### config.mk
export PLATFORM = asap7
export DESIGN_NAME = timer_input_cond
export DESIGN_NICKNAME = d
export VERILOG_FILES = /design/src/rtl/timer_pkg.sv /design/src/rtl/timer_incond_ch.sv /design/src/rtl/timer_input_cond.sv
export SDC_FILE = /design/constraint.sdc
export NUM_CORES = 1
export LEC_CHECK = 0
export BUFFER_PORTS_ARGS = -buffer_cell BUFx2_ASAP7_75t_R
export CAP_MARGIN = 5
export CORE_ASPECT_RATIO = 0.5
export CORE_MARGIN = 2
export CORE_UTILIZATION = 30
export CORNER = BC
export DETAILED_ROUTE_END_ITERATION = 6
export PLACE_DENSITY = 0.47
export SETUP_SLACK_MARGIN = 20.0
export SYNTH_ARGS = -nofsm -noshare
export SYNTH_HDL_FRONTEND = slang
export SYNTH_SLANG_ARGS = --single-unit
### constraint.sdc
# times in ps, capacitances in fF
create_clock -name clk -period 200 [get_ports clk]
set_clock_uncertainty 10 [all_clocks]
set_input_delay 50 -clock clk [delete_from_list [all_inputs] [get_ports clk]]
set_output_delay 50 -clock clk [all_outputs]
set_load 2 [all_outputs]
### src/rtl/timer_pkg.sv
// -----------------------------------------------------------------------------
// timer_pkg
// Shared definitions for the general timer's input conditioner.
//   edge_sel_e : per-channel edge selection (none / rising / falling / both)
//   SYNC_MIN / SYNC_MAX : legal range of synchroniser depth
//   edge_pulse(): decides whether a committed level change raises a pulse
// Optional feature macro used by the conditioner: TIMER_INCOND_GLITCH_CNT_EN
// -----------------------------------------------------------------------------
package timer_pkg;

  typedef enum logic [1:0] {
    EDGE_NONE = 2'b00,
    EDGE_RISE = 2'b01,
    EDGE_FALL = 2'b10,
    EDGE_BOTH = 2'b11
  } edge_sel_e;

  localparam int SYNC_MIN = 2;
  localparam int SYNC_MAX = 4;

  // Pulse decision for a commit; rising = 1 when the new filtered level is 1.
  function automatic logic edge_pulse(input edge_sel_e sel, input logic rising);
    logic hit;
    case (sel)
      EDGE_NONE: hit = 1'b0;
      EDGE_RISE: hit = rising;
      EDGE_FALL: hit = ~rising;
      EDGE_BOTH: hit = 1'b1;
      default:   hit = 1'b0;
    endcase
    return hit;
  endfunction

endpackage

### src/rtl/timer_incond_ch.sv
// -----------------------------------------------------------------------------
// timer_incond_ch
// One input-conditioner channel: synchroniser, glitch filter, edge detect and
// (with TIMER_INCOND_GLITCH_CNT_EN) an 8-bit saturating glitch counter.
// Ports:
//   clk, rst     : clock, synchronous active-high reset
//   pin          : asynchronous input pin
//   filt_len     : stable-time threshold (cycles beyond the first deviation)
//   edge_sel     : which committed edges raise pulse
//   level        : filtered level (registered)
//   pulse        : one-cycle pulse on a selected committed edge (registered)
//   glitch       : one-cycle pulse when a deviation returns before commit
//   glitch_clr   : (feature) synchronous clear of glitch_cnt
//   glitch_cnt   : (feature) saturating count of glitch pulses
// -----------------------------------------------------------------------------
module timer_incond_ch
  import timer_pkg::*;
#(
  parameter int SYNC_STAGES = 2,
  parameter int FILT_W      = 8
) (
  input  logic              clk,
  input  logic              rst,
  input  logic              pin,
  input  logic [FILT_W-1:0] filt_len,
  input  edge_sel_e         edge_sel,
  output logic              level,
  output logic              pulse,
`ifdef TIMER_INCOND_GLITCH_CNT_EN
  input  logic              glitch_clr,
  output logic [7:0]        glitch_cnt,
`endif
  output logic              glitch
);

  // Out-of-range depths are clamped into the legal range rather than
  // producing a broken synchroniser.
  localparam int STAGES = (SYNC_STAGES < SYNC_MIN) ? SYNC_MIN :
                          (SYNC_STAGES > SYNC_MAX) ? SYNC_MAX : SYNC_STAGES;

  logic [STAGES-1:0] sync;
  logic [FILT_W-1:0] cnt;
  logic              s;

  assign s = sync[STAGES-1];

  // Synchroniser chain, filter counter, filtered level and edge/glitch pulses.
  always_ff @(posedge clk) begin
    if (rst) begin
      sync   <= {STAGES{1'b0}};
      cnt    <= {FILT_W{1'b0}};
      level  <= 1'b0;
      pulse  <= 1'b0;
      glitch <= 1'b0;
    end else begin
      sync <= {sync[STAGES-2:0], pin};
      if (s == level) begin
        // A non-zero count here means the deviation went away before commit.
        glitch <= (cnt != {FILT_W{1'b0}});
        cnt    <= {FILT_W{1'b0}};
        pulse  <= 1'b0;
      end else if (cnt >= filt_len) begin
        // cnt < filt_len on every increment, so cnt cannot pass all-ones.
        level  <= s;
        cnt    <= {FILT_W{1'b0}};
        pulse  <= edge_pulse(edge_sel, s);
        glitch <= 1'b0;
      end else begin
        cnt    <= cnt + {{(FILT_W-1){1'b0}}, 1'b1};
        pulse  <= 1'b0;
        glitch <= 1'b0;
      end
    end
  end

`ifdef TIMER_INCOND_GLITCH_CNT_EN
  // Saturating glitch counter; clear wins over a coincident glitch.
  always_ff @(posedge clk) begin
    if (rst) begin
      glitch_cnt <= 8'd0;
    end else if (glitch_clr) begin
      glitch_cnt <= 8'd0;
    end else if (glitch && (glitch_cnt != 8'd255)) begin
      glitch_cnt <= glitch_cnt + 8'd1;
    end else begin
      glitch_cnt <= glitch_cnt;
    end
  end
`endif

endmodule

### src/rtl/timer_input_cond.sv
// -----------------------------------------------------------------------------
// timer_input_cond
// Input conditioner for the general timer's asynchronous external inputs.
// Generates NUM_CH independent timer_incond_ch channels sharing filt_len.
// Ports:
//   clk, rst   : clock, synchronous active-high reset
//   in_i       : asynchronous input pins, one per channel
//   filt_len   : shared glitch-filter threshold (quasi-static)
//   edge_sel   : bits [2c+1:2c] select edges of channel c (00/01/10/11)
//   level_o    : filtered levels
//   pulse_o    : one-cycle pulses on selected committed edges
//   glitch_o   : one-cycle pulses on rejected glitches
//   glitch_clr : (TIMER_INCOND_GLITCH_CNT_EN) clear all glitch counters
//   glitch_cnt : (TIMER_INCOND_GLITCH_CNT_EN) 8 bits per channel, saturating
// Optional feature macro: TIMER_INCOND_GLITCH_CNT_EN
// -----------------------------------------------------------------------------
module timer_input_cond
  import timer_pkg::*;
#(
  parameter int NUM_CH      = 2,
  parameter int SYNC_STAGES = 2,
  parameter int FILT_W      = 8
) (
  input  logic                clk,
  input  logic                rst,
  input  logic [NUM_CH-1:0]   in_i,
  input  logic [FILT_W-1:0]   filt_len,
  input  logic [2*NUM_CH-1:0] edge_sel,
`ifdef TIMER_INCOND_GLITCH_CNT_EN
  input  logic                glitch_clr,
  output logic [8*NUM_CH-1:0] glitch_cnt,
`endif
  output logic [NUM_CH-1:0]   level_o,
  output logic [NUM_CH-1:0]   pulse_o,
  output logic [NUM_CH-1:0]   glitch_o
);

  for (genvar c = 0; c < NUM_CH; c++) begin : g_ch
    timer_incond_ch #(
      .SYNC_STAGES (SYNC_STAGES),
      .FILT_W      (FILT_W)
    ) u_ch (
      .clk        (clk),
      .rst        (rst),
      .pin        (in_i[c]),
      .filt_len   (filt_len),
      .edge_sel   (edge_sel_e'(edge_sel[2*c +: 2])),
      .level      (level_o[c]),
      .pulse      (pulse_o[c]),
`ifdef TIMER_INCOND_GLITCH_CNT_EN
      .glitch_clr (glitch_clr),
      .glitch_cnt (glitch_cnt[8*c +: 8]),
`endif
      .glitch     (glitch_o[c])
    );
  end

endmodule

======== Word level (Yosys, flattened, before mapping) ========
Index checks and enable logic that the tools add are counted.
operators by class
  bitwise operators ....................... 6
  order comparisons ....................... 2
  multiplexer cells ....................... 2
  reduce and logical (&&, ||, !) cells .... 12
  equality and inequality tests ........... 8
  $add $sub $neg .......................... 2
operators by type and width
  kind                                                 count
  adder 8 x 1 -> 8 bit, second input constant          2
  >= comparator 8 bit                                  2
  nonzero test 8 bit                                   2
  OR reduction 3 bit                                   4
  equality test 2 bit, second input constant           4
  case mux 1 bit (4 select lines)                      2
  inverter 1 bit                                       6
  equality test 2 x 1 -> 1 bit, second input constant  2
  zero test 2 bit                                      2
  AND reduction 2 bit                                  2
  OR reduction 2 bit                                   2
  equality test 1 bit                                  2
storage, ports and cells
  output and inout bits ................... 6
  register bits after elaboration ......... 26
  logic and storage cells ................. 42
  input port bits ......................... 16

======== Longest topological paths before layout ========
Gate-level depths: netlist of the first run.
  depth after elaboration ................. 3
  depth in mapped cells ................... 6
  mapped depth without buffers ............ 5

======== By module ========
A second synthesis of the first run with hierarchy kept.
second synthesis, totals
  cells, all modules ...................... 142
  area total of the unflattened synthesis .. 19.858 µm²
modules (own cells, without submodules)
  module           instances  seq. area each (µm²)  cells an instance  area an instance (µm²)
  timer_incond_ch  2          3.791                 71                 9.929

======== Worst setup path before layout of the first run ========
No wires, ideal clock.
  path type ............................... register to register
  from .................................... register g_ch[0].u_ch.cnt[0]
  to ...................................... register g_ch[0].u_ch.cnt[7]
  setup time .............................. 15.0 ps
  cell stages (with the launch flop) ...... 6
  arrival time ............................ 173.8 ps
  buffers on the path ..................... 0
  period minus slack after synthesis ...... 198.8 ps
  setup slack ............................. 1.2 ps
  data required time ...................... 175.0 ps
  path through ............................ DFFHQNx1 -> OR4x1 -> OR3x1 -> OR2x4 -> XOR2x2 -> AND2x2
on the way
  word-level cells in the longest chain between the ends .. 2
  elaborated cells between the ends (all ways) .. 3
  those cells by class .................... 1 x add/sub; 1 x order compare; 1 x reduce/logical
RTL lines
  element                       line                   text
  start, declared               timer_incond_ch.sv:42  logic [FILT_W-1:0] cnt;
  start signal, assigned        timer_incond_ch.sv:51  cnt <= {FILT_W{1'b0}};
  start signal, assigned        timer_incond_ch.sv:60  cnt <= {FILT_W{1'b0}};
  start signal, assigned        timer_incond_ch.sv:65  cnt <= {FILT_W{1'b0}};
  >= comparator 8 bit           timer_incond_ch.sv:62  end else if (cnt >= filt_len) begin
  OR reduction 3 bit (no line)  --
Several ways; a longest one is shown, not always the timed one.
A chain may end at the register's enable or synchronous reset.

======== Worst setup path after layout of the first run ========
  from .................................... register g_ch[0].u_ch.cnt[1]
  to ...................................... register g_ch[0].u_ch.cnt[1]
Same word-level chain as after synthesis.

==> flow_summary.ini, run 1 <==
[worst_hold_path]
hp-start = in_i[1]
hp-class = input port to register

[yosys]
synth_area_leaders = DFFHQNx1, XNOR2x2, AND2x2, AND3x1, NAND2x1
syn_inst = 146
synth_cell_types = 26
synth_commonest_cells = DFFHQNx1, AND2x2, AND3x1
synthFlopType = DFFHQNx1
syn_nets = 162
yosysMostFrequentCell = DFFHQNx1
yosys.area.top_type_share_pct = 38.46
yosysSeqAreaShare_pct = 38.46
synth_area_per_cell_sq_um = 0.1350
ys_ff_latch = 26
synth_area_leader_cell = DFFHQNx1
synth_warnings = 1
synth.cell_area_sq_um = 19.71
ys_async_sr_fraction_pct = 0

[detailed_routing]
avgRoutedWirePerCell_um = 1.704
drt-m2-wl_um = 215
vias_per_cell = 5.900
dr.first_iter.drc_count = 36
drtPass1Iterations = 3
wl_m4_um = 21
wl_m3_um = 143
highest_layer = M5
vias = 1357
drtAntennaViolNets = 0
wirelength_um = 392
route.detailed.drc = 0

[timing]
timing.fmax_ghz = 5.456
setup-tns-final_ps = 0
final_hold_viol_count = 0
worst_slew_pin_slew_ps = 40.70
relSlewSlack_pct = 87.28
setup_violations = 0
drv_slew = 0
min_period_ps = 183.3
rsz0062_at_grt = true
min_period_over_period_pct = 91.64

[cells_and_area]
n_antenna_cell = 0
fin_nets = 208
areaGrowthSynthToFinish_pct = 25.00
finalInstanceArea_sq_um = 24.64
final_layout_size_suffix_gt1_share_pct = 54.74

[cts]
clk_pin_slew_ps = 20
htreeDepth = 1
clock_path_buffers = 2
cts.root.buffer_cell = BUFx4
cts_sinks = 26
cts_hold_buffers = 0
cts_tree = done
clock_latency_ps = 40
cts_buffers = 3

[pwr]
p_total_uw = 330.4
pwr-share-comb_pct = 11.4
intPower_uw = 255.7
vdd_drop_max_uv = 3801
p_leak_uw = 0.01846
p_switching_uw = 74.69
p_per_area_nw_per_um2 = 13410
p_sw_share_pct = 22.61
p_seq_share_pct = 60.2
power_frac_clock_pct = 28.4

[floorplanning]
coreArea_sq_um = 61.53
initial_core_util_pct = 32.04
fp.dieH_um = 9.732
die_w_um = 15.46
io_pins = 22
dieArea_sq_um = 150.5
num_rows = 20

[setup_path]
rr_worst_depth = 6
worstSetupPathType = register to register
crit_arrival_ps = 214
crit_end = g_ch[0].u_ch.cnt[1]$_SDFF_PP0_
cp_max_fo = 8
start_kind = register
rr_endpoint = g_ch[0].u_ch.cnt[1]$_SDFF_PP0_
worstPathRequired_ps = 231
reg2reg_from = g_ch[0].u_ch.cnt[1]$_SDFF_PP0_
critPathLaunch = g_ch[0].u_ch.cnt[1]$_SDFF_PP0_
end_kind = register
reg2reg_slack_ps = 17

[global_route]
grtUsageTotal_pct = 3.172
grt_remaining_overflow = 0
grt_pass1_wl_um = 616
grt_max_degree = 14
grt_pass1_vias = 1235

[placed_design]
place.gp.congestion = 0.5426
port_buffers = 21
place_area_sq_um = 23.58
hpwl_um = 319.6

[run]
cap_violations = 0

[run_status]
status = finished clean
## stage by stage
step,setup slack (ps),instances,hold WS [ps],util (%)
6_report,16.73,230,9.216,40.05
5_1_grt,14.65,230,8.190,40.05
4_1_cts,17.32,230,9.033,39.95
3_5_place_dp,-10.89,219,23.41,38.32
3_3_place_gp,-9.722,219,23.07,38.32
2_1_floorplan,5.749,146,22.61,-
## kinds of logic (layout without fill, tap and decap cells)
family	Yosys count	count (layout)	synth area share, %
xor gates and xnor gates	12	12	9.763
AOI/OAI and AO/OA	23	23	14.28
and+or+nand+nor	61	61	28.11
buffers and inverters	20	64	6.731
adders and majority gates	4	4	2.663
DFF	26	26	38.46
## registers in the layout, indices dropped and copies added, names as in the netlist
| register | flops |
|---|---|
| g_ch.u_ch.pulse | 2 |
| g_ch.u_ch.glitch | 2 |
| g_ch.u_ch.level | 2 |
| g_ch.u_ch.sync | 4 |
| g_ch.u_ch.cnt | 16 |
## power by group through the flow
stage | combinational [uW] | sequential [uW] | clock (uW)
after floorplan | 23.5 | 207 | 0
after global placement | 36.9 | 207 | 0
after detailed placement | 37.3 | 207 | 0
after CTS | 37.9 | 199 | 96.2
after global routing | 39.2 | 199 | 100
final | 37.6 | 199 | 94.0
## repair_timing
item | 4_1_cts | 5_1_grt
gates resized for setup | 0 | 1
endpoints found under the hold margin | 0 | 0
pin swaps | 13 | 11
setup endpoints to repair | 18 | 17
gates cloned | 0 | 0
setup buffers | 8 | 0
## cell usage in the layout (no fill, tap or decap)
cell type,Yosys,routed
AND2x4,0,2
BUFx3,0,29
DFFHQNx2,0,4
AND2x2,13,11
INVx1,11,11
AO22x1,2,2
MAJx2,4,4
BUFx4,0,3
OA21x2,1,1
AOI211x1,2,2
OR2x2,4,4
XOR2x2,4,4
AND3x1,12,12
OR4x1,3,3
OA22x2,4,4
DFFHQNx1,26,22
NOR2x1,6,6
OAI21x1,4,4
BUFx2,6,21
AO21x1,4,4
OR2x4,2,1
AND4x1,3,3
OR3x1,6,6
XNOR2x2,8,8
OR5x1,1,1
OA211x2,6,6
AND4x2,1,1
OR2x6,0,1
NAND2x1,10,10
## worst max-delay path, cell delays in order (launching register included)
cell and delay, ps:
DFFHQNx2 44, BUFx3 17, OA211x2 21, OA22x2 19
MAJx2 22, OA211x2 32, AND2x2 18
## how the worst min path moves through the flow
stage	endpoint	cells after the start	slack, ps
2_1_floorplan	g_ch[0].u_ch.sync[1]$_SDFF_PP0_	1	23
3_3_place_gp	g_ch[0].u_ch.sync[1]$_SDFF_PP0_	1	23
3_5_place_dp	g_ch[0].u_ch.sync[1]$_SDFF_PP0_	1	23
4_1_cts	g_ch[1].u_ch.sync[0]$_SDFF_PP0_	2	9
5_1_grt	g_ch[1].u_ch.sync[0]$_SDFF_PP0_	2	8
6_report	g_ch[1].u_ch.sync[0]$_SDFF_PP0_	2	9
## cell type report
| class | count | area, sq um |
|---|---|---|
| Fill cell | 307 | 36.89 |
| Timing Repair Buffer | 50 | 4.068 |
| Tap cell | 40 | 1.166 |
| Inverter | 11 | 0.4811 |
| Clock buffer | 3 | 0.3062 |
| Multi-Input combinational cell | 100 | 10.98 |
| Sequential cell | 26 | 7.640 |
## per-layer routing
layer | vias up | track usage [%]
M7 | - | 0
M5 | 0 | 0.9740
M6 | 0 | 0
M2 | 720 | 8.736
M4 | 8 | 1.031
M3 | 47 | 4.788
M1 | 582 | -
Power figures use the tool's default switching activity.
==> run 2, diff against run 1 <==
SYNTH_HIERARCHICAL = 1   (was not set)
SYNTH_MINIMUM_KEEP_SIZE = 0   (was not set)
==> run 2 against run 1 <==
Net effect:
- fmax decreased by 0.79%
- routed wire length increased by 3.6%
- final cell count decreased by 0.43%
- register-to-register slack about the same
- critical path type unchanged
- sequential power about the same
- first-iteration DRC count increased by 31%
- hold slack got worse by 0.38 ps
==> flow_summary.ini, run 2 <==
[setup_path]
end_kind = register
worstPathRequired_ps = 232
cp_max_fo = 8
start_kind = register
crit_arrival_ps = 217
worstSetupPathType = register to register

[detailed_routing]
avgRoutedWirePerCell_um = 1.773
vias = 1398
drtAntennaViolNets = 0
dr.first_iter.drc_count = 47
drtPass1Iterations = 2
vias_per_cell = 6.105
route.detailed.drc = 0
wirelength_um = 406

[pwr]
p_total_uw = 346.6
vdd_drop_max_uv = 4475
p_per_area_nw_per_um2 = 13930
p_leak_uw = 0.01831

[timing]
rsz0062_at_grt = true
min_period_over_period_pct = 92.37
worst_slew_pin_slew_ps = 32.49
min_period_ps = 184.7
setup_violations = 0
setup-tns-final_ps = 0
final_hold_viol_count = 0
drv_slew = 0
timing.fmax_ghz = 5.413
relSlewSlack_pct = 89.85

[cells_and_area]
top_regs = g_ch.u_ch/cnt (16), g_ch.u_ch/sync (4)
regMostFlops = g_ch.u_ch/cnt
n_antenna_cell = 0
final_common_cell = BUFx3
fin_nets = 206
areaGrowthSynthToFinish_pct = 25.26
largest_reg_flops = 16
final_cell_mix = BUFx3, BUFx2, DFFHQNx1, INVx1
finalInstanceArea_sq_um = 24.87
post-route-util_pct = 40.24
fin_cells = 229
final_layout_size_suffix_gt1_share_pct = 59.79

[floorplanning]
die_w_um = 15.51
initial_core_util_pct = 32.12
coreArea_sq_um = 61.82
num_rows = 20
dieArea_sq_um = 151.2
io_pins = 22
fp.dieH_um = 9.753

[yosys]
synth_warnings = 34
synth_commonest_cells = DFFHQNx1, INVx1, AND3x2, NAND2x1
synth_area_leader_cell = DFFHQNx1
synthFlopType = DFFHQNx1
syn_inst = 142
yosysSeqAreaShare_pct = 38.18
synth_cell_types = 24
syn_nets = 158
yosysMostFrequentCell = DFFHQNx1
synth_area_per_cell_sq_um = 0.1398
ys_async_sr_fraction_pct = 0
ys_ff_latch = 26
yosys.area.top_type_share_pct = 38.18
synth.cell_area_sq_um = 19.86
synth_area_leaders = DFFHQNx1, XNOR2x2, AND3x2, OA211x2, AND2x4

[placed_design]
port_buffers = 21
place_area_sq_um = 23.81
dp.cells = 218
place.gp.congestion = 0.5479
hpwl_um = 328.3

[cts]
cts_hold_buffers = 0
htreeDepth = 1
cts_buffers = 3
clock_path_buffers = 2
cts.root.buffer_cell = BUFx4
cts_sinks = 26
clk_pin_slew_ps = 21
cts_tree = done
clock_latency_ps = 41

[global_route]
grt_pass1_vias = 1279
grt_remaining_overflow = 0
grtUsageTotal_pct = 3.194
grt_pass1_wl_um = 632
grt_max_degree = 15

[worst_hold_path]
hp-class = input port to register

[run]
cap_violations = 0

[run_status]
status = finished clean
[run 2: final cells by class]
type,instances,area (sq um)
Sequential cell,26,7.669
Inverter,12,0.5249
Timing Repair Buffer,45,3.630
Fill cell,309,36.95
Tap cell,40,1.166
Clock buffer,4,0.4228
Multi-Input combinational cell,102,11.46
[run 2: per-layer routing]
metal / vias to the layer above / global-route usage, % / routed length (um)
M7: - / 0 / 0
M6: 0 / 0 / 0
M5: 0 / 0.9968 / 13
M4: 10 / 1.521 / 27
M3: 46 / 5.092 / 159
M2: 753 / 8.059 / 206
M1: 589 / - / -
[run 2: path summary, 6_finish.rpt]
| path | startpoint | slack (ps) | depth (start not counted) | end |
|---|---|---|---|---|
| worst min register to register | g_ch[1].u_ch/sync[0]$_SDFF_PP0_ | 24 | 1 | g_ch[1].u_ch/sync[1]$_SDFF_PP0_ |
| worst max-delay path | g_ch[1].u_ch/cnt[1]$_SDFF_PP0_ | 15 | 5 | g_ch[1].u_ch/cnt[0]$_SDFF_PP0_ |
| worst min-delay path | in_i[0] | 9 | 2 | g_ch[0].u_ch/sync[0]$_SDFF_PP0_ |
| worst max register to register | g_ch[1].u_ch/cnt[1]$_SDFF_PP0_ | 15 | 5 | g_ch[1].u_ch/cnt[0]$_SDFF_PP0_ |
[run 2: power breakdown]
group          total, uW  internal (uW)  switching (uW)
Combinational       37.5           21.6            15.9
Sequential           199            197            1.80
Clock                110           48.4            62.0
Total                347            267            79.7
[run 2: kinds of logic (layout without fill, tap and decap cells)]
logic type	after synthesis	after routing	synth area share, %
and+or+nand+nor	62	62	30.69
AOI/OAI and AO/OA	26	26	16.01
DFF	26	26	38.18
buffers and inverters	14	61	4.112
xor gates and xnor gates	12	12	9.692
adders and majority gates	2	2	1.322
[run 2: worst max-delay path, stage by stage, from the launching register on]
cell,delay (ps)
DFFHQNx2,49
OA211x2,29
AO221x1,22
OA22x2,22
OA211x2,33
AND2x4,19
[run 2: what timing repair did]
action | 4_1_cts | 5_1_grt
setup endpoints to repair | 17 | 17
gates resized for setup | 2 | 0
setup buffers | 4 | 3
pin swaps | 16 | 11
[run 2: metrics by stage]
stage,setup WS [ps],hold slack (ps)
after floorplan,6.794,22.41
after global placement,-8.247,23.25
after detailed placement,-9.872,23.88
after CTS,15.61,8.388
after global routing,14.24,7.353
final,15.27,8.838
==> run 3, diff against run 2 <==
CORE_UTILIZATION = 45   (was 30)
PLACE_DENSITY = 0.65   (was 0.47)
TNS_END_PERCENT = 20   (was not set)
==> run 3 against run 2 <==
Net effect:
- non-clock buffer count fell by 1
- via count rose by 2.1%
- power fell by 6.7%
- first-iteration DRC count fell by 36%
- final cell count fell by 3.9%
- die area fell by 23%
- design area fell by 1.9%
- hold slack improved by 0.91 ps
==> flow_summary.ini, run 3 (same netlist as run 2, synthesis figures left out) <==
[cts]
cts_tree = done
cts_sinks = 26
htreeDepth = 1
clock_path_buffers = 2
clock_latency_ps = 39
cts_hold_buffers = 0
cts.root.buffer_cell = BUFx2
clk_pin_slew_ps = 34
cts_buffers = 3

[cells_and_area]
n_antenna_cell = 0
top_regs = g_ch.u_ch/cnt (16), g_ch.u_ch/sync (4)
fin_nets = 205
finalInstanceArea_sq_um = 24.41
final_layout_size_suffix_gt1_share_pct = 59.04
areaGrowthSynthToFinish_pct = 22.91
largest_reg_flops = 16
post-route-util_pct = 60.48
regMostFlops = g_ch.u_ch/cnt
final_cell_mix = BUFx2, BUFx3, DFFHQNx1, INVx1
final_common_cell = BUFx2

[setup_path]
worstPathRequired_ps = 230
start_kind = register
crit_chain = OA211x2 > AO221x1 > OA22x2 > OA211x2 > AND2x4
cp_max_fo = 8
end_kind = register
cp_common_cell = OA211x2
crit_slowest_cell = DFFHQNx2
crit_arrival_ps = 215
critical-path-max-stage-delay_ps = 51
worstSetupPathType = register to register

[pwr]
p_per_area_nw_per_um2 = 13250
vdd_drop_max_uv = 4388
p_leak_uw = 0.01799

[floorplanning]
num_rows = 16
fp.dieH_um = 8.697
dieArea_sq_um = 116.5
coreArea_sq_um = 40.36
die_w_um = 13.39
io_pins = 22
initial_core_util_pct = 49.21

[global_route]
grtUsageTotal_pct = 3.961
grtUsagem2_pct = 10.61
grt_pass1_vias = 1259
grt_pass1_wl_um = 601
use_m3_pct = 6.075
use_m4_pct = 1.425
grt.busiest_layer = M2
grt_remaining_overflow = 0
grt_max_degree = 16

[detailed_routing]
drtPass1Iterations = 2
drtAntennaViolNets = 0
vias = 1427
vias_per_cell = 6.486
route.detailed.drc = 0
wirelength_um = 383
dr.first_iter.drc_count = 30
avgRoutedWirePerCell_um = 1.741

[timing]
relSlewSlack_pct = 89.18
final_hold_viol_count = 0
min_period_ps = 185.3
hold_ws_ps = 9.750
setup_violations = 0
drv_slew = 0
worst_slew_pin_slew_ps = 34.64
rsz0062_at_grt = true
min_period_over_period_pct = 92.67
timing.fmax_ghz = 5.396

[placed_design]
place_area_sq_um = 23.75
port_buffers = 21
place.gp.congestion = 0.5874
hpwl_um = 307.5

[run_status]
status = finished clean

[worst_hold_path]
hp-class = input port to register

[run]
cap_violations = 0
-- run 3: cell count changes in the layout (fill, tap and decap cells not counted) --
cell | before | now
BUFx2 | 21 | 24
BUFx4 | 3 | 0
BUFx3 | 24 | 23
BUFx4f | 1 | 0
DFFHQNx1 | 20 | 21
DFFHQNx2 | 6 | 5
INVx3 | 0 | 1
-- run 3: worst paths after layout --
path | endpoint | slack (ps) | cells after the start | from
worst min-delay path | g_ch[0].u_ch/sync[0]$_SDFF_PP0_ | 10 | 2 | in_i[0]
worst max-delay path | g_ch[0].u_ch/cnt[0]$_SDFF_PP0_ | 15 | 5 | g_ch[0].u_ch/cnt[1]$_SDFF_PP0_
worst max register to register | g_ch[0].u_ch/cnt[0]$_SDFF_PP0_ | 15 | 5 | g_ch[0].u_ch/cnt[1]$_SDFF_PP0_
worst min register to register | g_ch[1].u_ch/sync[1]$_SDFF_PP0_ | 25 | 1 | g_ch[1].u_ch/sync[0]$_SDFF_PP0_
-- run 3: critical path: cells and delay by family (launching register included) --
family | cells | cell delay (ps)
flip-flops | 1 | 51
AND/OR/NAND/NOR | 1 | 18
AO/OA/AOI/OAI | 4 | 106
-- run 3: what timing repair did --
action,CTS,global route
setup endpoints to repair,17,20
gates resized for setup,1,0
setup buffers,3,1
pin swaps,3,3
-- run 3: stage by stage --
stage	setup slack (ps)	power (uW)	instances	setup TNS (ps)
finish	14.66	323.4	220	0
global route	10.39	332.6	220	0
CTS	15.40	325.2	219	0
detailed placement	-6.791	244.0	212	-70.06
global placement	-5.726	243.7	212	-59.23
floorplan	6.794	230.1	142	0
-- run 3: where the power goes --
group          total, uW  switching, uW  internal [uW]
Combinational       37.4           15.9           21.5
Clock               87.0           63.3           23.7
Sequential           199           1.73            197
Total                323           80.9            243
-- run 3: area by class of cell --
class	count	area, sq um
inverter	12	0.5249
clock buffer	3	0.2187
clock inverter	1	0.07290
timing repair buffer	44	3.543
multi-input combinational	102	11.46
tap	32	0.9331
sequential	26	7.655
fill	206	15.95
-- run 3: per-layer routing --
layer  wire [um]  share of wire [%]
M2           190                 50
M3           147                 38
M4            32                8.4
M5            12                3.1
M6             0                  0
M7             0                  0
